## src/rtl/mpmc10_pkg.sv

```systemverilog
// Shared encodings for the mpmc10 controller state machines and their monitors.
package mpmc10_pkg;

    localparam int unsigned IDLE           = 0;
    localparam int unsigned MPMC10_STATE_W = 4;

endpackage

```

## src/rtl/mpmc10_hist_shift.sv

```systemverilog
// DEPTH-entry shift register of departed states; entry 0 is the newest, cnt saturates at DEPTH.
module mpmc10_hist_shift #(
    parameter int unsigned W     = 4,
    parameter int unsigned DEPTH = 4,
    parameter logic [W-1:0] FILL = '0
) (
    input  logic                         clk,
    input  logic                         rst,
    input  logic                         clr,
    input  logic                         shift,
    input  logic [W-1:0]                 din,
    output logic [DEPTH*W-1:0]           q,
    output logic [$clog2(DEPTH+1)-1:0]   cnt
);

    localparam int unsigned CNTW = $clog2(DEPTH + 1);

    always_ff @(posedge clk) begin
        if (rst || clr) begin
            q   <= {DEPTH{FILL}};
            cnt <= '0;
        end else if (shift) begin
            for (int i = DEPTH - 1; i > 0; i--) begin
                q[i*W +: W] <= q[(i-1)*W +: W];
            end
            q[W-1:0] <= din;
            if (cnt != CNTW'(DEPTH)) begin
                cnt <= cnt + CNTW'(1);
            end
        end
    end

endmodule

```

## src/rtl/mpmc10_state_monitor.sv

```systemverilog
// State-history and stuck-state watchdog placed beside an mpmc10 state machine.
module mpmc10_state_monitor
    import mpmc10_pkg::*;
#(
    parameter int unsigned  SW      = MPMC10_STATE_W,
    parameter int unsigned  DEPTH   = 4,
    parameter int unsigned  CW      = 16,
    parameter int unsigned  TIMEOUT = 1023,
    parameter logic [SW-1:0] IDLE_ST = SW'(IDLE)
) (
    input  logic                         clk,
    input  logic                         rst,
    input  logic [SW-1:0]                state,
    input  logic                         clr,
    output logic [SW-1:0]                cur_state,
    output logic [SW-1:0]                prev_state,
    output logic                         state_chg,
    output logic [DEPTH*SW-1:0]          hist,
    output logic [$clog2(DEPTH+1)-1:0]   hist_cnt,
    output logic [CW-1:0]                dwell,
    output logic [CW-1:0]                trans_cnt,
    output logic                         timeout,
    output logic [SW-1:0]                timeout_state
);

    logic chg;
    logic stall;

    assign chg   = (state != cur_state);
    assign stall = !chg && (cur_state != IDLE_ST) && (dwell == CW'(TIMEOUT - 1));

    mpmc10_hist_shift #(
        .W     (SW),
        .DEPTH (DEPTH),
        .FILL  (IDLE_ST)
    ) u_hist (
        .clk   (clk),
        .rst   (rst),
        .clr   (clr),
        .shift (chg),
        .din   (cur_state),
        .q     (hist),
        .cnt   (hist_cnt)
    );

    always_ff @(posedge clk) begin
        if (rst) begin
            cur_state     <= IDLE_ST;
            prev_state    <= IDLE_ST;
            state_chg     <= 1'b0;
            dwell         <= '0;
            trans_cnt     <= '0;
            timeout       <= 1'b0;
            timeout_state <= IDLE_ST;
        end else begin
            cur_state <= state;
            state_chg <= chg;
            // The legacy idle/changed/hold rule always resolves to the incoming state.
            prev_state <= state;

            if (chg) begin
                dwell <= '0;
            end else if (dwell != {CW{1'b1}}) begin
                dwell <= dwell + CW'(1);
            end

            if (clr) begin
                trans_cnt <= '0;
            end else if (chg) begin
                trans_cnt <= trans_cnt + CW'(1);
            end

            if (clr) begin
                timeout       <= 1'b0;
                timeout_state <= IDLE_ST;
            end else if (!timeout && stall) begin
                timeout       <= 1'b1;
                timeout_state <= cur_state;
            end
        end
    end

endmodule

```

## config.mk

```make
export PLATFORM = asap7
export DESIGN_NAME = mpmc10_state_monitor
export DESIGN_NICKNAME = d
export VERILOG_FILES = /design/src/rtl/mpmc10_pkg.sv /design/src/rtl/mpmc10_hist_shift.sv /design/src/rtl/mpmc10_state_monitor.sv
export SDC_FILE = /design/constraint.sdc
export NUM_CORES = 1
export LEC_CHECK = 0
export ABC_AREA = 1
export BUFFER_PORTS_ARGS = -buffer_cell BUFx2_ASAP7_75t_R
export CAP_MARGIN = 20
export CORE_MARGIN = 0.5
export CORE_UTILIZATION = 40
export CORNER = TC
export DETAILED_ROUTE_END_ITERATION = 6
export PLACE_DENSITY = 0.64
export SKIP_CTS_REPAIR_TIMING = 1
export SLEW_MARGIN = 20
export SYNTH_ARGS = -nofsm -noshare
export SYNTH_HDL_FRONTEND = slang
export SYNTH_SLANG_ARGS = --single-unit
export TNS_END_PERCENT = 50
```

## constraint.sdc

```tcl
# times in ps, capacitances in fF
create_clock -name clk -period 450 [get_ports clk]
set_clock_uncertainty 5 [all_clocks]
set_input_delay 67.5 -clock clk [delete_from_list [all_inputs] [get_ports clk]]
set_output_delay 67.5 -clock clk [all_outputs]
set_load 10 [all_outputs]
```

## asap7_excerpts/config.mk

```make
# Some lines of asap7/config.mk
# A value set with ?= is a default, which the design's own settings replace.
export DONT_USE_CELLS          = *x1p*_ASAP7* *xp*_ASAP7*
export DONT_USE_CELLS          += SDF* ICG*
export IO_PLACER_H             ?= M4
export IO_PLACER_V             ?= M5
export PLACE_DENSITY ?= 0.60
export MIN_ROUTING_LAYER       ?= M2
export MIN_CLK_ROUTING_LAYER   ?= M4
export MAX_ROUTING_LAYER       ?= M7
```

## asap7_excerpts/tech.lef

```lef
# Some lines of asap7/lef/asap7_tech_1x_201209.lef
LAYER M2
  TYPE ROUTING ;
  DIRECTION HORIZONTAL ;
  WIDTH 0.018 ;
  PITCH 0.045 0.036 ;
END M2
LAYER M3
  TYPE ROUTING ;
  DIRECTION VERTICAL ;
  PITCH 0.036 ;
  WIDTH 0.018 ;
END M3
LAYER M4
  TYPE ROUTING ;
  DIRECTION HORIZONTAL ;
  PITCH 0.048 ;
  WIDTH 0.024 ;
END M4
LAYER M5
  TYPE ROUTING ;
  DIRECTION VERTICAL ;
  PITCH 0.048 ;
  WIDTH 0.024 ;
END M5
LAYER M6
  TYPE ROUTING ;
  DIRECTION HORIZONTAL ;
  PITCH 0.064 ;
  WIDTH 0.032 ;
END M6
LAYER M7
  TYPE ROUTING ;
  DIRECTION VERTICAL ;
  PITCH 0.064 ;
  WIDTH 0.032 ;
  TYPE ROUTING ;
  DIRECTION VERTICAL ;
END M7
# Some lines of asap7/lef/asap7sc7p5t_28_R_1x_220121a.lef
SITE asap7sc7p5t
  CLASS CORE ;
  SIZE 0.054 BY 0.270 ;
END asap7sc7p5t
```

## asap7_excerpts/setRC.tcl

```tcl
# Some lines of asap7/setRC.tcl
# kohm/um and fF/um, for estimates until the routed wires are extracted.
set_layer_rc -layer M2 -resistance 4.62311E-02 -capacitance 1.84542E-01
set_layer_rc -layer M3 -resistance 3.63251E-02 -capacitance 1.53955E-01
set_layer_rc -layer M4 -resistance 2.03083E-02 -capacitance 1.89434E-01
set_layer_rc -layer M5 -resistance 1.93005E-02 -capacitance 1.71593E-01
set_layer_rc -layer M6 -resistance 1.18619E-02 -capacitance 1.76146E-01
set_layer_rc -layer M7 -resistance 1.25311E-02 -capacitance 1.47030E-01
set_wire_rc -signal -resistance 3.23151E-02 -capacitance 1.73323E-01
set_wire_rc -clock -resistance 5.13971E-02 -capacitance 1.44549E-01
```

## asap7_excerpts/cells.lib

```liberty
/* Excerpt of the cell library that the flow read, with its values unchanged. Cells: for some kinds
   of gate, the type with the most instances after synthesis (run 1). Some cells of the worst setup
   path after synthesis (run 1) are included. Some of that path's arcs have their delay table, with
   only the index points near the path's slews and loads. All files have the units and conditions of
   the first. Everything else is left out. */
/* asap7/lib/NLDM/asap7sc7p5t_AO_RVT_TT_nldm_211120.lib.gz */
library (asap7sc7p5t_AO_RVT_TT_nldm_211120) {
  delay_model : table_lookup;
  capacitive_load_unit (1,ff);
  leakage_power_unit : "1pW";
  time_unit : "1ps";
  voltage_unit : "1V";
  input_threshold_pct_fall : 50;
  input_threshold_pct_rise : 50;
  nom_temperature : 25;
  nom_voltage : 0.7;
  output_threshold_pct_fall : 50;
  output_threshold_pct_rise : 50;
  slew_lower_threshold_pct_fall : 10;
  slew_lower_threshold_pct_rise : 10;
  slew_upper_threshold_pct_fall : 90;
  slew_upper_threshold_pct_rise : 90;
  operating_conditions (PVT_0P7V_25C) {
    process : 1;
    temperature : 25;
    voltage : 0.7;
  }
  lu_table_template (delay_template_7x7_x1) {
    variable_1 : input_net_transition;
    variable_2 : total_output_net_capacitance;
  }
  cell (AOI21x1_ASAP7_75t_R) {
    area : 0.11664;
    pin (Y) {
      direction : output;
      function : "(!A1 * !B) + (!A2 * !B)";
      timing () {
        related_pin : "A2";
        timing_sense : negative_unate;
        timing_type : combinational;
        cell_rise (delay_template_7x7_x1) {
          index_1 ("10, 20");
          index_2 ("0.36, 0.72, 1.44");
          values ( \
            "10.205, 11.6247, 14.4887", \
            "12.4691, 14.1163, 17.1697" \
          );
        }
      }
    }
    pin (A1) {
      direction : input;
      capacitance : 1.11252;
      rise_capacitance : 1.09883;
      fall_capacitance : 1.11252;
    }
    pin (A2) {
      direction : input;
      capacitance : 0.963289;
      rise_capacitance : 0.963289;
      fall_capacitance : 0.962465;
    }
    pin (B) {
      direction : input;
      capacitance : 1.13437;
      rise_capacitance : 1.13437;
      fall_capacitance : 1.1324;
    }
  }
}
/* asap7/lib/NLDM/asap7sc7p5t_INVBUF_RVT_TT_nldm_220122.lib.gz */
library (asap7sc7p5t_INVBUF_RVT_TT_nldm_211120) {
  lu_table_template (delay_template_7x7_x1) {
    variable_1 : input_net_transition;
    variable_2 : total_output_net_capacitance;
  }
  cell (BUFx12f_ASAP7_75t_R) {
    area : 0.26244;
    pin (Y) {
      direction : output;
      function : "A";
      timing () {
        related_pin : "A";
        timing_sense : positive_unate;
        timing_type : combinational;
        cell_fall (delay_template_7x7_x1) {
          index_1 ("10, 20");
          index_2 ("5.76, 11.52");
          values ( \
            "18.1214, 20.4883", \
            "21.6225, 23.9807" \
          );
        }
      }
    }
    pin (A) {
      direction : input;
      capacitance : 2.34288;
      rise_capacitance : 2.34288;
      fall_capacitance : 2.34141;
    }
  }
  cell (INVx1_ASAP7_75t_R) {
    area : 0.04374;
    leakage_power () {
      value : 51.1588;
    }
    pin (Y) {
      direction : output;
      function : "!A";
    }
    pin (A) {
      direction : input;
      capacitance : 0.619928;
      rise_capacitance : 0.619928;
      fall_capacitance : 0.619647;
    }
  }
  cell (INVx2_ASAP7_75t_R) {
    area : 0.05832;
    pin (Y) {
      direction : output;
      function : "!A";
      timing () {
        related_pin : "A";
        timing_sense : negative_unate;
        timing_type : combinational;
        cell_rise (delay_template_7x7_x1) {
          index_1 ("20, 40, 80");
          index_2 ("11.52, 23.04, 46.08");
          values ( \
            "32.1129, 54.7735, 100.292", \
            "39.6002, 62.1793, 107.58", \
            "53.869, 77.4781, 122.866" \
          );
        }
      }
    }
    pin (A) {
      direction : input;
      capacitance : 1.19281;
      rise_capacitance : 1.19281;
      fall_capacitance : 1.19161;
    }
  }
}
/* asap7/lib/NLDM/asap7sc7p5t_SEQ_RVT_TT_nldm_220123.lib */
library (asap7sc7p5t_SEQ_RVT_TT_nldm_220123) {
  lu_table_template (delay_template_7x7) {
    variable_1 : input_net_transition;
    variable_2 : total_output_net_capacitance;
  }
  cell (DFFHQNx1_ASAP7_75t_R) {
    area : 0.2916;
    leakage_power () {
      value : 229.737;
    }
    pin (QN) {
      direction : output;
      function : "IQN";
      timing () {
        related_pin : "CLK";
        timing_sense : non_unate;
        timing_type : rising_edge;
        cell_fall (delay_template_7x7) {
          index_1 ("5, 10");
          index_2 ("2.88, 5.76");
          values ( \
            "58.9449, 71.3712", \
            "60.6831, 73.1098" \
          );
        }
      }
    }
    pin (CLK) {
      direction : input;
      capacitance : 0.474736;
      rise_capacitance : 0.474467;
      fall_capacitance : 0.474736;
    }
    pin (D) {
      direction : input;
      capacitance : 0.558822;
      rise_capacitance : 0.558822;
      fall_capacitance : 0.555706;
    }
    ff (IQN,IQNN) {
      clocked_on : "CLK";
      next_state : "!D";
    }
  }
}
/* asap7/lib/NLDM/asap7sc7p5t_SIMPLE_RVT_TT_nldm_211120.lib.gz */
library (asap7sc7p5t_SIMPLE_RVT_TT_nldm_211120) {
  lu_table_template (delay_template_7x7_x1) {
    variable_1 : input_net_transition;
    variable_2 : total_output_net_capacitance;
  }
  cell (AND3x4_ASAP7_75t_R) {
    area : 0.20412;
    pin (Y) {
      direction : output;
      function : "(A * B * C)";
      timing () {
        related_pin : "B";
        timing_sense : positive_unate;
        timing_type : combinational;
        cell_rise (delay_template_7x7_x1) {
          index_1 ("40, 80");
          index_2 ("2.88, 5.76, 11.52");
          values ( \
            "35.4894, 39.7182, 46.8363", \
            "42.2205, 46.5761, 53.7814" \
          );
        }
      }
    }
    pin (A) {
      direction : input;
      capacitance : 0.994911;
      rise_capacitance : 0.993495;
      fall_capacitance : 0.994911;
    }
    pin (B) {
      direction : input;
      capacitance : 0.952843;
      rise_capacitance : 0.952843;
      fall_capacitance : 0.916372;
    }
    pin (C) {
      direction : input;
      capacitance : 0.984791;
      rise_capacitance : 0.984791;
      fall_capacitance : 0.947261;
    }
  }
  cell (NAND2x2_ASAP7_75t_R) {
    area : 0.1458;
    pin (Y) {
      direction : output;
      function : "(!A) + (!B)";
      timing () {
        related_pin : "A";
        timing_sense : negative_unate;
        timing_type : combinational;
        cell_fall (delay_template_7x7_x1) {
          index_1 ("10, 20, 40");
          index_2 ("2.88, 5.76");
          values ( \
            "10.8969, 15.0795", \
            "13.0343, 17.5274", \
            "16.1821, 21.4643" \
          );
        }
      }
    }
    pin (A) {
      direction : input;
      capacitance : 1.92205;
      rise_capacitance : 1.92205;
      fall_capacitance : 1.84754;
    }
    pin (B) {
      direction : input;
      capacitance : 2.03952;
      rise_capacitance : 2.03814;
      fall_capacitance : 2.03952;
    }
  }
  cell (NOR2x1_ASAP7_75t_R) {
    area : 0.08748;
    leakage_power () {
      value : 82.0628;
    }
    pin (Y) {
      direction : output;
      function : "(!A * !B)";
    }
    pin (A) {
      direction : input;
      capacitance : 1.00136;
      rise_capacitance : 0.963743;
      fall_capacitance : 1.00136;
    }
    pin (B) {
      direction : input;
      capacitance : 1.01718;
      rise_capacitance : 1.01718;
      fall_capacitance : 1.01471;
    }
  }
  cell (OR3x1_ASAP7_75t_R) {
    area : 0.08748;
    pin (Y) {
      direction : output;
      function : "(A) + (B) + (C)";
      timing () {
        related_pin : "A";
        timing_sense : positive_unate;
        timing_type : combinational;
        cell_fall (delay_template_7x7_x1) {
          index_1 ("10, 20");
          index_2 ("0.72, 1.44");
          values ( \
            "26.7856, 30.3813", \
            "29.6559, 33.2429" \
          );
        }
      }
    }
    pin (A) {
      direction : input;
      capacitance : 0.591509;
      rise_capacitance : 0.591509;
      fall_capacitance : 0.589412;
    }
    pin (B) {
      direction : input;
      capacitance : 0.553062;
      rise_capacitance : 0.541743;
      fall_capacitance : 0.553062;
    }
    pin (C) {
      direction : input;
      capacitance : 0.553348;
      rise_capacitance : 0.540973;
      fall_capacitance : 0.553348;
    }
  }
}
```

Cells and area after synthesis (run 1), for the excerpt's cell types --
Instances and area:
- INVx1 | number 65, total area 2.843 sq um
- DFFHQNx1 | number 61, total area 17.788 sq um
- NOR2x1 | number 46, total area 4.024 sq um
- AOI21x1 | number 24, total area 2.799 sq um
- NAND2x2 | number 7, total area 1.021 sq um
- INVx2 | number 6, total area 0.350 sq um
- BUFx12f | number 1, total area 0.262 sq um
- AND3x4 | number 1, total area 0.204 sq um
- OR3x1 | number 1, total area 0.087 sq um
- other types (17) | number 161, total area 18.138 sq um
- total | number 373, total area 47.516 sq um

Cell delays on the worst setup path before layout (run 1) --
OpenSTA, ideal clock, no wires.
Start of the path: path type reg2reg, clock arrival at the launching flip-flop 0.0 ps
Arcs:
- DFFHQNx1 | timing arc CLK -> QN, edge in and out rise -> fall, input slew 0.0 ps, fanout 4, load capacitance 4.35 fF, cell delay 63.5 ps
- INVx2 | timing arc A -> Y, edge in and out fall -> rise, input slew 44.2 ps, fanout 3, load capacitance 11.92 fF, cell delay 41.9 ps
- AND3x4 | timing arc B -> Y, edge in and out rise -> rise, input slew 58.4 ps, fanout 1, load capacitance 1.92 fF, cell delay 37.2 ps
- NAND2x2 | timing arc A -> Y, edge in and out rise -> fall, input slew 13.2 ps, fanout 4, load capacitance 3.16 fF, cell delay 12.0 ps
- OR3x1 | timing arc A -> Y, edge in and out fall -> fall, input slew 16.8 ps, fanout 1, load capacitance 1.20 fF, cell delay 31.1 ps
- BUFx6f | timing arc A -> Y, edge in and out fall -> fall, input slew 15.2 ps, fanout 5, load capacitance 6.34 fF, cell delay 22.2 ps
- BUFx12f | timing arc A -> Y, edge in and out fall -> fall, input slew 12.0 ps, fanout 10, load capacitance 9.62 fF, cell delay 20.4 ps
- AOI21x1 | timing arc A2 -> Y, edge in and out fall -> rise, input slew 11.0 ps, fanout 1, load capacitance 0.56 fF, cell delay 11.2 ps
End of the path: data arrival time 239.6 ps, data required time 424.1 ps, setup slack 184.6 ps

==> metrics.txt, run 1 <==
# TYPE chip_impl_metric gauge
chip_impl_metric{name="max_cap_viol_count",unit=""} 0
chip_impl_metric{name="grt.m3_usage",unit="%"} 14.1
chip_impl_metric{name="finalCritPeriodShare",unit="%"} 70.6
chip_impl_metric{name="drt-total-wl",unit="um"} 788
chip_impl_metric{name="worst_setup_hold_path_clk_slew",unit="ps"} 21
chip_impl_metric{name="initial_utilization",unit="%"} 40.5
chip_impl_metric{name="power.density",unit="nW/um^2"} 5680
chip_impl_metric{name="num_io_pins",unit=""} 72
chip_impl_metric{name="yosys.cell_types.count",unit=""} 26
chip_impl_metric{name="num_antenna_cells",unit=""} 0
chip_impl_info{name="outcome",value="completed"} 1
chip_impl_info{name="setup.worst_path.end_class",value="flip-flop"} 1
chip_impl_metric{name="drc_errors",unit=""} 0
chip_impl_metric{name="die_x",unit="um"} 11.9
chip_impl_info{name="layout.cells.most_common",value="BUFx2_ASAP7_75t_R"} 1
chip_impl_info{name="synth_largest_area_cell",value="DFFHQNx1_ASAP7_75t_R"} 1
chip_impl_metric{name="grt_first_pass_wirelength",unit="um"} 1310
chip_impl_metric{name="post_route_setup_tns",unit="ps"} 0
chip_impl_metric{name="avgSynthCellArea",unit="um^2"} 0.127
chip_impl_metric{name="detail_route.iter0.violations",unit=""} 26
chip_impl_metric{name="non_filler_instance_count_after_layout",unit=""} 522
chip_impl_metric{name="slew_headroom",unit="%"} 50.2
chip_impl_metric{name="nets",unit=""} 446
chip_impl_metric{name="post_route_cells_drive_above_1_share",unit="%"} 40.7
chip_impl_metric{name="post-route-min-period",unit="ps"} 318
chip_impl_metric{name="ff2ff_setup_slack",unit="ps"} 132
chip_impl_metric{name="maximum_number_of_pins_on_one_net_before_global_route_repair",unit=""} 32
chip_impl_info{name="global_route.peak_usage_layer",value="M2"} 1
chip_impl_metric{name="setup_viol",unit=""} 0
chip_impl_metric{name="synth_cells",unit=""} 373
chip_impl_info{name="timing.hold.worst.class",value="in -> reg"} 1
chip_impl_metric{name="clock_tree.buffer_depth",unit=""} 2
chip_impl_metric{name="fp.dieArea",unit="um^2"} 142
chip_impl_metric{name="cts-buffers-inserted",unit=""} 9
chip_impl_metric{name="drt-pass1-iter-count",unit=""} 2
chip_impl_metric{name="die_y",unit="um"} 11.9
chip_impl_metric{name="synth_warnings",unit=""} 1
chip_impl_metric{name="place.port_buffers",unit=""} 71
chip_impl_metric{name="worst-path-max-fanout",unit=""} 31
chip_impl_metric{name="grt_util_all_layers",unit="%"} 7.37
chip_impl_metric{name="hold_viol",unit=""} 0
chip_impl_metric{name="coreArea",unit="um^2"} 117
chip_impl_metric{name="grt_overflow_total",unit=""} 0
chip_impl_metric{name="fraction_of_the_yosys_area_taken_by_sequential_cells",unit="%"} 37.4
chip_impl_metric{name="area_growth_synth_to_finish",unit="%"} 15.2
chip_impl_metric{name="num_rows",unit=""} 40
chip_impl_metric{name="synth.cell_area",unit="um^2"} 47.5
chip_impl_metric{name="clock_latency",unit="ps"} 61
chip_impl_metric{name="vias_per_cell",unit=""} 5.76
chip_impl_info{name="netlist_top_cells_area",value="DFFHQNx1_ASAP7_75t_R 37%, NOR2x1_ASAP7_75t_R 8.5%, OA21x2_ASAP7_75t_R 7.9%"} 1
chip_impl_metric{name="grt_pass1_vias",unit=""} 2944
chip_impl_metric{name="grt_util_m4",unit="%"} 2.72
chip_impl_metric{name="tightest_slew",unit="ps"} 159
chip_impl_metric{name="dp_hpwl",unit="um"} 601
chip_impl_metric{name="netlist.area_leader.share",unit="%"} 37.4
chip_impl_metric{name="clock_tree.htree_level_count",unit=""} 3
chip_impl_metric{name="worst_ir_drop_vdd",unit="uV"} 3420
chip_impl_metric{name="yosys_register_bits",unit=""} 61
chip_impl_metric{name="tritoncts_num_sinks",unit=""} 61
chip_impl_metric{name="crit_arrival",unit="ps"} 360
chip_impl_metric{name="report.final.slew_viol_count",unit=""} 0
chip_impl_metric{name="wl_per_cell",unit="um"} 1.51
chip_impl_info{name="tritoncts",value="built"} 1
chip_impl_metric{name="crit_required",unit="ps"} 493
chip_impl_info{name="clock_tree.root_cell",value="BUFx4_ASAP7_75t_R"} 1
chip_impl_info{name="timing.critical_path.from_type",value="flip-flop"} 1
chip_impl_info{name="crit_type",value="reg -> reg"} 1
chip_impl_metric{name="vias",unit=""} 3007
chip_impl_info{name="layout.cells.most_common_list",value="73 x BUFx2_ASAP7_75t_R, 65 x INVx1_ASAP7_75t_R, 61 x DFFHQNx1_ASAP7_75t_R"} 1
chip_impl_metric{name="leakagePower",unit="nW"} 50.2
chip_impl_metric{name="achievable-frequency",unit="GHz"} 3.15
chip_impl_metric{name="nFillCells",unit=""} 608
chip_impl_metric{name="dpl.cell_count",unit=""} 508
chip_impl_metric{name="final_antenna_net_count",unit=""} 0
chip_impl_metric{name="global_route.usage.m2",unit="%"} 16.7
chip_impl_metric{name="post_synthesis_net_count",unit=""} 380
chip_impl_metric{name="gp_congestion",unit=""} 0.508
chip_impl_info{name="rsz0062_at_grt",value="false"} 1
-- synthesized netlist by cell type, drive strengths merged --
cell,instances
INV,72
DFFHQN,61
NOR2,54
OA21,37
NAND2,31
AOI21,24
AND2,17
BUF,17
NAND3,13
XOR2,12
AO21,9
OAI21,9
AND3,6
XNOR2,5
NOR3,4
AOI211,1
OR3,1
-- critical path, cell delays in order, from the launching register on --
cell	delay [ps]
DFFHQNx1_ASAP7_75t_R	70
XNOR2x2_ASAP7_75t_R	39
NOR2x2_ASAP7_75t_R	17
NAND2x2_ASAP7_75t_R	73
NAND2x1_ASAP7_75t_R	38
NOR2x1_ASAP7_75t_R	28
NOR2x1_ASAP7_75t_R	16
NOR2x1_ASAP7_75t_R	13
-- power by group --
group          switching, mW  internal, mW
clock                 0.0544        0.0544
sequential           0.00214         0.163
combinational         0.0260        0.0110
total                 0.0826         0.229
-- per-layer routing --
metal	vias up	wire [um]
M7	-	0
M6	0	0
M5	0	29
M4	47	58
M3	124	369
M2	1568	331
M1	1268	-
-- per-stage QoR --
stage / power [mW] / setup WS, ps / instance area, um^2 / hold WS (ps) / utilization, %
after floorplan: 0.204 / 185 / 47.5 / 51.6 / -
final: 0.311 / 132 / 54.7 / 22.4 / 46.7
after global placement: 0.209 / 125 / 53.3 / 53.4 / 45.4
after detailed placement: 0.209 / 119 / 53.3 / 54.3 / 45.4
after global routing: 0.320 / 118 / 54.7 / 19.1 / 46.7
after CTS: 0.314 / 132 / 54.7 / 21.4 / 46.7
-- state kept, by name, summed over array words and instances, names as in the netlist --
name	count
dwell	16
trans_cnt	16
u_hist.q	16
prev_state	4
timeout_state	4
u_hist.cnt	3
state_chg	1
timeout	1
-- path summary, 6_finish.rpt --
path	start	end	cells after the start
worst max-delay path	prev_state[2]	trans_cnt[11]	7
worst min-delay path	state[0]	prev_state[0]	2
worst max register to register	prev_state[2]	trans_cnt[11]	7
worst min register to register	u_hist.cnt[0]	u_hist.cnt[0]	1
-- layout make-up --
| cell class | count | area [um^2] | share of cell area (%) |
|---|---|---|---|
| clock buffers | 13 | 1.39 | 2.53 |
| clock inverters | 1 | 0.0729 | 0.133 |
| inverters | 72 | 3.27 | 5.97 |
| multi-input cells | 223 | 24.6 | 45.0 |
| flip-flops and latches | 61 | 17.8 | 32.5 |
| well taps | 80 | 2.33 | 4.26 |
| repair buffers | 72 | 5.26 | 9.62 |
-- kinds of logic after synthesis --
group	count (synthesis)	share of synthesized area, %
AND/OR/NAND/NOR	126	28.0
buffers and inverters	89	10.7
AO/OA/AOI/OAI	80	18.1
flip-flops	61	37.4
XOR/XNOR	17	5.74
(Power assumes the default switching activity.)
==> inputs of run 2 (changes only) <==
--- a/config.mk
+++ b/config.mk
@@ -5,14 +5,14 @@
 export SDC_FILE = /design/constraint.sdc
 export NUM_CORES = 1
 export LEC_CHECK = 0
-export ABC_AREA = 1
+export ABC_AREA = 0
 export BUFFER_PORTS_ARGS = -buffer_cell BUFx2_ASAP7_75t_R
 export CAP_MARGIN = 20
 export CORE_MARGIN = 0.5
 export CORE_UTILIZATION = 40
 export CORNER = TC
 export DETAILED_ROUTE_END_ITERATION = 6
-export PLACE_DENSITY = 0.64
+export PLACE_DENSITY = 0.68
 export SKIP_CTS_REPAIR_TIMING = 1
 export SLEW_MARGIN = 20
 export SYNTH_ARGS = -nofsm -noshare
==> constraint.sdc (replaced) <==
# times in ps, capacitances in fF
create_clock -name clk -period 265 [get_ports clk]
set_clock_uncertainty 5 [all_clocks]
set_input_delay 39.75 -clock clk [delete_from_list [all_inputs] [get_ports clk]]
set_output_delay 39.75 -clock clk [all_outputs]
set_load 10 [all_outputs]
==> run 2 against run 1 <==
Compared with the run above:
- via count down 0.96%
- die area down 15%
- area after synthesis down 16%
- global-route usage up 0.21 points
- the run now ends with setup timing unresolved
- largest power group unchanged
- largest cell class unchanged
- register-to-register slack worse by 150 ps
- maximum frequency up 14%
- worst hold slack worse by 16 ps
- flip-flop and latch count unchanged
- wire length down 4.1%
- cell count down 3.6%
- sequential share of layout area up 1.7 points
- clock-buffer cell count down 2
==> metrics.txt, run 2 <==
# TYPE chip_impl_metric gauge
chip_impl_metric{name="num_rows",unit=""} 36
chip_impl_metric{name="fraction_of_the_yosys_area_taken_by_sequential_cells",unit="%"} 44.5
chip_impl_metric{name="post-route-worst-setup-slack",unit="ps"} -12.6
chip_impl_metric{name="gp_congestion",unit=""} 0.520
chip_impl_metric{name="power.density",unit="nW/um^2"} 9120
chip_impl_metric{name="cts-buffers-inserted",unit=""} 9
chip_impl_metric{name="drt-pass1-iter-count",unit=""} 4
chip_impl_metric{name="worst-path-max-fanout",unit=""} 36
chip_impl_metric{name="leakagePower",unit="nW"} 55.4
chip_impl_metric{name="ff_latch_area",unit="um^2"} 17.8
chip_impl_metric{name="crit_arrival",unit="ps"} 328
chip_impl_metric{name="grt_pass1_vias",unit=""} 2804
chip_impl_info{name="outcome",value="finished, violations left"} 1
chip_impl_info{name="timing.hold.worst.class",value="in -> reg"} 1
chip_impl_info{name="synth_common_cells",value="63 x INVx1_ASAP7_75t_R, 61 x DFFHQNx1_ASAP7_75t_R, 27 x NAND2x1_ASAP7_75t_R, 27 x OA211x2_ASAP7_75t_R"} 1
chip_impl_metric{name="achievable-frequency",unit="GHz"} 3.60
chip_impl_info{name="synthMostInstantiatedCell",value="INVx1_ASAP7_75t_R"} 1
chip_impl_metric{name="drt-total-wl",unit="um"} 756
chip_impl_metric{name="non_filler_instance_count_after_layout",unit=""} 503
chip_impl_metric{name="clock_latency",unit="ps"} 60
chip_impl_metric{name="post_route_setup_tns",unit="ps"} -94.6
chip_impl_metric{name="finalCritPeriodShare",unit="%"} 105
chip_impl_metric{name="nFillCells",unit=""} 530
chip_impl_metric{name="area_growth_synth_to_finish",unit="%"} 30.0
chip_impl_metric{name="tightest_slew",unit="ps"} 68.6
chip_impl_info{name="netlist_top_cells_area",value="DFFHQNx1_ASAP7_75t_R 44%, OA211x2_ASAP7_75t_R 7.9%, INVx1_ASAP7_75t_R 6.9%"} 1
chip_impl_metric{name="post_synthesis_net_count",unit=""} 318
chip_impl_metric{name="synth_cells",unit=""} 311
chip_impl_metric{name="post-route-min-period",unit="ps"} 278
chip_impl_metric{name="final_antenna_net_count",unit=""} 0
chip_impl_metric{name="die_y",unit="um"} 11.0
chip_impl_metric{name="synth_warnings",unit=""} 1
chip_impl_info{name="timing.critical_path.from_type",value="flip-flop"} 1
chip_impl_info{name="tritoncts",value="built"} 1
chip_impl_metric{name="num_antenna_cells",unit=""} 0
chip_impl_metric{name="async_flop_share",unit="%"} 0
chip_impl_info{name="clock_tree.root_cell",value="BUFx2_ASAP7_75t_R"} 1
chip_impl_metric{name="nets",unit=""} 438
chip_impl_metric{name="grt_overflow_total",unit=""} 0
chip_impl_metric{name="worst_setup_hold_path_clk_slew",unit="ps"} 27
chip_impl_info{name="crit_type",value="reg -> reg"} 1
chip_impl_metric{name="max_cap_viol_count",unit=""} 0
chip_impl_metric{name="grt_util_all_layers",unit="%"} 7.58
chip_impl_metric{name="clock_tree.buffer_depth",unit=""} 2
chip_impl_info{name="timing.critical_path.cells",value="XNOR2x1 > OR4x1 > BUFx5 > OA211x2 > OA21x2"} 1
chip_impl_metric{name="power_frac_clock",unit="%"} 27.4
chip_impl_metric{name="grt_first_pass_wirelength",unit="um"} 1190
chip_impl_metric{name="fp.dieArea",unit="um^2"} 121
chip_impl_info{name="slowest_stage",value="DFFHQNx2_ASAP7_75t_R"} 1
chip_impl_info{name="synth_largest_area_cell",value="DFFHQNx1_ASAP7_75t_R"} 1
chip_impl_metric{name="yosys.cell_types.count",unit=""} 29
chip_impl_metric{name="slew_headroom",unit="%"} 78.6
chip_impl_metric{name="report.final.slew_viol_count",unit=""} 0
chip_impl_metric{name="switching_share",unit="%"} 27.2
chip_impl_info{name="violated_checks",value="setup timing"} 1
chip_impl_metric{name="post-route-util",unit="%"} 53.8
chip_impl_metric{name="coreArea",unit="um^2"} 96.6
chip_impl_metric{name="place.port_buffers",unit=""} 71
chip_impl_metric{name="tritoncts_num_sinks",unit=""} 61
chip_impl_metric{name="synth.cell_area",unit="um^2"} 40.0
chip_impl_metric{name="hold_viol",unit=""} 0
chip_impl_info{name="top_regs",value="dwell: 16 flops, trans_cnt: 16 flops, u_hist.q: 16 flops"} 1
chip_impl_metric{name="dpl_worst_slack",unit="ps"} -22.5
chip_impl_info{name="setup.worst_path.end_class",value="flip-flop"} 1
chip_impl_metric{name="place_area",unit="um^2"} 49.6
chip_impl_metric{name="maximum_number_of_pins_on_one_net_before_global_route_repair",unit=""} 37
chip_impl_metric{name="avgSynthCellArea",unit="um^2"} 0.129
chip_impl_info{name="layout.cells.most_common_list",value="81 x BUFx2_ASAP7_75t_R, 60 x DFFHQNx1_ASAP7_75t_R, 59 x INVx1_ASAP7_75t_R"} 1
chip_impl_metric{name="worst_ir_drop_vdd",unit="uV"} 3250
chip_impl_metric{name="drc_errors",unit=""} 0
chip_impl_metric{name="vias",unit=""} 2978
chip_impl_metric{name="crit_required",unit="ps"} 315
chip_impl_metric{name="internal_power",unit="mW"} 0.345
chip_impl_metric{name="multi_input_area",unit="um^2"} 18.4
chip_impl_metric{name="seq_power_share",unit="%"} 58.9
chip_impl_metric{name="num_io_pins",unit=""} 72
chip_impl_info{name="synthFlopType",value="DFFHQNx1_ASAP7_75t_R"} 1
chip_impl_metric{name="vias_per_cell",unit=""} 5.92
chip_impl_metric{name="dp_hpwl",unit="um"} 556
chip_impl_info{name="layout.cells.most_common",value="BUFx2_ASAP7_75t_R"} 1
chip_impl_metric{name="die_x",unit="um"} 11.0
chip_impl_metric{name="netlist.area_leader.share",unit="%"} 44.5
chip_impl_metric{name="clock_tree.htree_level_count",unit=""} 3
chip_impl_metric{name="post_route_cells_drive_above_1_share",unit="%"} 48.3
chip_impl_info{name="rsz0062_at_grt",value="true"} 1
chip_impl_metric{name="power_frac_comb",unit="%"} 13.7
chip_impl_metric{name="detail_route.iter0.violations",unit=""} 63
chip_impl_metric{name="initial_utilization",unit="%"} 41.4
chip_impl_metric{name="max_stage_delay",unit="ps"} 76
chip_impl_metric{name="wl_per_cell",unit="um"} 1.50
chip_impl_metric{name="yosys_register_bits",unit=""} 61
chip_impl_metric{name="fin_area",unit="um^2"} 52.0
chip_impl_metric{name="setup_viol",unit=""} 19
chip_impl_metric{name="switchingPower",unit="mW"} 0.129
chip_impl_metric{name="dpl.cell_count",unit=""} 477
[run 2: metrics by stage]
stage	power (mW)	hold WS (ps)
after floorplan	0.340	41.8
after global placement	0.352	51.5
after detailed placement	0.352	52.1
after CTS	0.473	-4.45
after global routing	0.486	4.00
final	0.474	6.82
[run 2: layout make-up]
| class | count | share of cell area (%) |
|---|---|---|
| Sequential cell | 61 | 34.2 |
| Multi-Input combinational cell | 172 | 35.3 |
| Timing Repair Buffer | 124 | 19.4 |
| Clock buffer | 11 | 1.63 |
| Inverter | 63 | 5.41 |
| Tap cell | 72 | 4.04 |
[run 2: power by group through the flow]
stage               registers, mW  logic (mW)  clock network, mW
finish                      0.279      0.0651              0.130
global route                0.280      0.0671              0.140
CTS                         0.279      0.0612              0.132
detailed placement          0.291      0.0611                  0
global placement            0.291      0.0607                  0
floorplan                   0.291      0.0487                  0
[run 2: path summary, 6_finish.rpt]
check	from	to	slack (ps)	cells after the start
setup / recovery	prev_state[0]	u_hist.cnt[0]	-13	5
hold / removal	clr	timeout	7	3
setup reg to reg	prev_state[0]	u_hist.cnt[0]	-13	5
hold reg to reg	timeout	timeout	51	1
[run 2: kinds of logic (layout without fill, tap and decap cells)]
logic type      count (synthesis)  after routing  synth area share, %
compound gates                 56             56                 15.7
xor+xnor                       15             15                 6.16
buf+inv                        79            198                 10.2
flops                          61             61                 44.5
simple gates                  100            101                 23.4
[run 2: per-layer routing]
layer  global-route usage [%]  wire [um]  vias up
M7                          0          0        -
M5                       2.98         27        0
M4                       2.81         57       46
M6                          0          0        0
M2                       16.1        299     1550
M3                       15.2        371      144
M1                          -          -     1238
[run 2: critical path, delay by kind of cell (launching register included)]
kind / cells / cell delay, ps
AOI/OAI and AO/OA: 2 / 76
DFF: 1 / 76
buffers and inverters: 1 / 44
and+or+nand+nor: 1 / 37
xor gates and xnor gates: 1 / 28
==> inputs of run 3 (changes only) <==
--- a/config.mk
+++ b/config.mk
@@ -9,10 +9,11 @@
 export BUFFER_PORTS_ARGS = -buffer_cell BUFx2_ASAP7_75t_R
 export CAP_MARGIN = 20
 export CORE_MARGIN = 0.5
-export CORE_UTILIZATION = 40
+export CORE_UTILIZATION = 44
 export CORNER = TC
 export DETAILED_ROUTE_END_ITERATION = 6
-export PLACE_DENSITY = 0.68
+export GPL_TIMING_DRIVEN = 0
+export PLACE_DENSITY = 0.73
 export SKIP_CTS_REPAIR_TIMING = 1
 export SLEW_MARGIN = 20
 export SYNTH_ARGS = -nofsm -noshare
==> run 3 against run 2 <==
Compared with the run above:
- the run still ends with setup timing unresolved
- via count increased by 2.7%
- clock power increased by 71%
- clock-buffer cell count grew 2
- worst hold slack lost 3.6 ps
- maximum frequency shrank 5.7%
- flip-flop and latch count stayed put
- wire length up 1.3%
- setup slack lost 17 ps
- critical path type unchanged
- die area down 8.3%
- power is 21% higher
==> metrics.txt, run 3 (same netlist as run 2, synthesis figures left out) <==
# TYPE chip_impl_metric gauge
chip_impl_info{name="outcome",value="finished, violations left"} 1
chip_impl_info{name="violated_checks",value="setup timing"} 1
chip_impl_info{name="top_regs",value="dwell: 16 flops, trans_cnt: 16 flops, u_hist.q: 16 flops"} 1
chip_impl_metric{name="max_stage_delay",unit="ps"} 68
chip_impl_metric{name="num_io_pins",unit=""} 72
chip_impl_metric{name="leakagePower",unit="nW"} 58.9
chip_impl_metric{name="grt_util_m4",unit="%"} 2.65
chip_impl_metric{name="grt.m3_usage",unit="%"} 15.5
chip_impl_info{name="crit_type",value="reg -> reg"} 1
chip_impl_metric{name="crit_arrival",unit="ps"} 339
chip_impl_metric{name="dp_hpwl",unit="um"} 546
chip_impl_metric{name="fp.dieArea",unit="um^2"} 111
chip_impl_metric{name="grt_util_all_layers",unit="%"} 8.17
chip_impl_metric{name="nets",unit=""} 445
chip_impl_metric{name="dpl.cell_count",unit=""} 452
chip_impl_metric{name="fin_area",unit="um^2"} 54.0
chip_impl_metric{name="crit_required",unit="ps"} 310
chip_impl_info{name="layout.cells.most_common_list",value="87 x BUFx2_ASAP7_75t_R, 59 x DFFHQNx1_ASAP7_75t_R, 58 x INVx1_ASAP7_75t_R"} 1
chip_impl_metric{name="power.density",unit="nW/um^2"} 10600
chip_impl_metric{name="post_route_setup_tns",unit="ps"} -404
chip_impl_metric{name="post-route-worst-setup-slack",unit="ps"} -29.4
chip_impl_metric{name="drt-pass1-iter-count",unit=""} 2
chip_impl_metric{name="power_frac_comb",unit="%"} 12.5
chip_impl_metric{name="vias_per_cell",unit=""} 5.96
chip_impl_metric{name="clock_tree.buffer_depth",unit=""} 2
chip_impl_metric{name="grt_first_pass_wirelength",unit="um"} 1180
chip_impl_metric{name="hold-path-cell-count",unit=""} 3
chip_impl_metric{name="switchingPower",unit="mW"} 0.152
chip_impl_info{name="setup.worst_path.end_class",value="flip-flop"} 1
chip_impl_info{name="worst_r2r_startpoint",value="dwell[8]"} 1
chip_impl_info{name="hp-start",value="rst"} 1
chip_impl_metric{name="switching_share",unit="%"} 26.6
chip_impl_metric{name="coreArea",unit="um^2"} 89.3
chip_impl_metric{name="vias",unit=""} 3058
chip_impl_metric{name="post_route_cells_drive_above_1_share",unit="%"} 49.9
chip_impl_metric{name="tightest_slew",unit="ps"} 58.5
chip_impl_metric{name="detail_route.iter0.violations",unit=""} 67
chip_impl_info{name="global_route.peak_usage_layer",value="M2"} 1
chip_impl_metric{name="place.port_buffers",unit=""} 71
chip_impl_metric{name="clock_tree.htree_level_count",unit=""} 3
chip_impl_metric{name="grt_pass1_vias",unit=""} 2739
chip_impl_metric{name="gp_congestion",unit=""} 0.518
chip_impl_metric{name="area_growth_synth_to_finish",unit="%"} 35.0
chip_impl_metric{name="global_route.usage.m2",unit="%"} 18.5
chip_impl_metric{name="maximum_number_of_pins_on_one_net_before_global_route_repair",unit=""} 12
chip_impl_info{name="regToRegEndpoint",value="timeout_state[0]"} 1
chip_impl_metric{name="wl_per_cell",unit="um"} 1.49
chip_impl_info{name="timing.hold.worst.class",value="in -> reg"} 1
chip_impl_info{name="clock_tree.root_cell",value="BUFx2_ASAP7_75t_R"} 1
chip_impl_metric{name="num_antenna_cells",unit=""} 0
chip_impl_metric{name="non_filler_instance_count_after_layout",unit=""} 513
chip_impl_metric{name="total_power",unit="mW"} 0.572
chip_impl_metric{name="r2r_cells",unit=""} 6
chip_impl_metric{name="max_cap_viol_count",unit=""} 0
chip_impl_metric{name="hold_viol",unit=""} 0
chip_impl_info{name="layout.cells.most_common",value="BUFx2_ASAP7_75t_R"} 1
chip_impl_metric{name="finalCritPeriodShare",unit="%"} 111
chip_impl_info{name="rsz0062_at_grt",value="true"} 1
chip_impl_metric{name="report.final.slew_viol_count",unit=""} 0
chip_impl_metric{name="post-route-util",unit="%"} 60.4
chip_impl_metric{name="initial_utilization",unit="%"} 44.8
chip_impl_metric{name="clock_latency",unit="ps"} 64
chip_impl_metric{name="die_x",unit="um"} 10.5
chip_impl_metric{name="cts-buffers-inserted",unit=""} 9
chip_impl_metric{name="internal_power",unit="mW"} 0.420
chip_impl_metric{name="worst-path-max-fanout",unit=""} 5
chip_impl_metric{name="ff2ff_setup_slack",unit="ps"} -29
chip_impl_metric{name="post-route-min-period",unit="ps"} 294
chip_impl_metric{name="num_rows",unit=""} 35
chip_impl_info{name="timing.critical_path.cells",value="OR2x2 > OR5x2 > OR5x1 > BUFx6f > NAND2x1 > OA211x2"} 1
chip_impl_metric{name="grt_overflow_total",unit=""} 0
chip_impl_metric{name="dpl_worst_slack",unit="ps"} -39.9
chip_impl_info{name="timing.critical_path.from_type",value="flip-flop"} 1
chip_impl_info{name="tritoncts",value="built"} 1
chip_impl_metric{name="hold_slack",unit="ps"} 3.19
chip_impl_metric{name="worst_ir_drop_vdd",unit="uV"} 3480
chip_impl_metric{name="power_frac_clock",unit="%"} 38.7
chip_impl_metric{name="drc_errors",unit=""} 0
chip_impl_metric{name="place_area",unit="um^2"} 47.5
chip_impl_metric{name="die_y",unit="um"} 10.5
chip_impl_metric{name="seq_power_share",unit="%"} 48.8
chip_impl_info{name="hold_path_end",value="timeout"} 1
chip_impl_info{name="slowest_stage",value="DFFHQNx1_ASAP7_75t_R"} 1
chip_impl_metric{name="slew_headroom",unit="%"} 81.7
chip_impl_metric{name="achievable-frequency",unit="GHz"} 3.40
chip_impl_metric{name="worst_setup_hold_path_clk_slew",unit="ps"} 34
chip_impl_metric{name="setup_viol",unit=""} 48
chip_impl_metric{name="final_antenna_net_count",unit=""} 0
chip_impl_metric{name="tritoncts_num_sinks",unit=""} 61
chip_impl_metric{name="drt-total-wl",unit="um"} 766
## run 3: changes by cell type in the layout (fill, tap and decap cells not counted), moves of 2 or more
cell,delta
BUFx2_ASAP7_75t_R,+6
BUFx6f_ASAP7_75t_R,+6
INVx3_ASAP7_75t_R,+3
BUFx4f_ASAP7_75t_R,+2
BUFx10_ASAP7_75t_R,+2
BUFx3_ASAP7_75t_R,-7
## run 3: power groups by stage
stage               Clock [mW]  Sequential [mW]  Combinational, mW
floorplan                    0            0.291             0.0487
global placement             0            0.292             0.0606
global route             0.231            0.279             0.0738
finish                   0.222            0.279             0.0713
detailed placement           0            0.292             0.0609
CTS                      0.223            0.280             0.0610
## run 3: worst max-delay path by stage
stage                        from               end  slack [ps]  cells past startpoint
detailed placement  prev_state[1]  timeout_state[3]         -40                      7
floorplan           prev_state[1]  timeout_state[3]         -25                      7
finish                   dwell[8]  timeout_state[0]         -29                      6
global route        prev_state[0]  timeout_state[3]         -34                      7
CTS                 prev_state[1]  timeout_state[0]         -42                      7
global placement    prev_state[1]  timeout_state[3]         -37                      7
## run 3: critical path: cells and delay by family (launching register included)
family / cells / cell delay, ps
and+or+nand+nor: 4 / 155
buffers and inverters: 1 / 26
AOI/OAI and AO/OA: 1 / 27
DFF: 1 / 68
## run 3: layer usage
layer / routed length, um / part of all wire (%) / vias up
M4: 48 / 6.3 / 50
M2: 312 / 41 / 1600
M3: 377 / 49 / 151
M6: 0 / 0 / 0
M1: - / - / 1257
M5: 28 / 3.7 / 0
M7: 0 / 0 / -
## run 3: cell type report
type,instances,area [um^2]
fill,489,35.3
multi-input combinational,171,18.2
sequential,61,17.8
timing repair buffer,116,9.33
inverter,63,2.84
tap,70,2.04
buffer,16,1.90
clock buffer,13,1.62
clock inverter,3,0.248
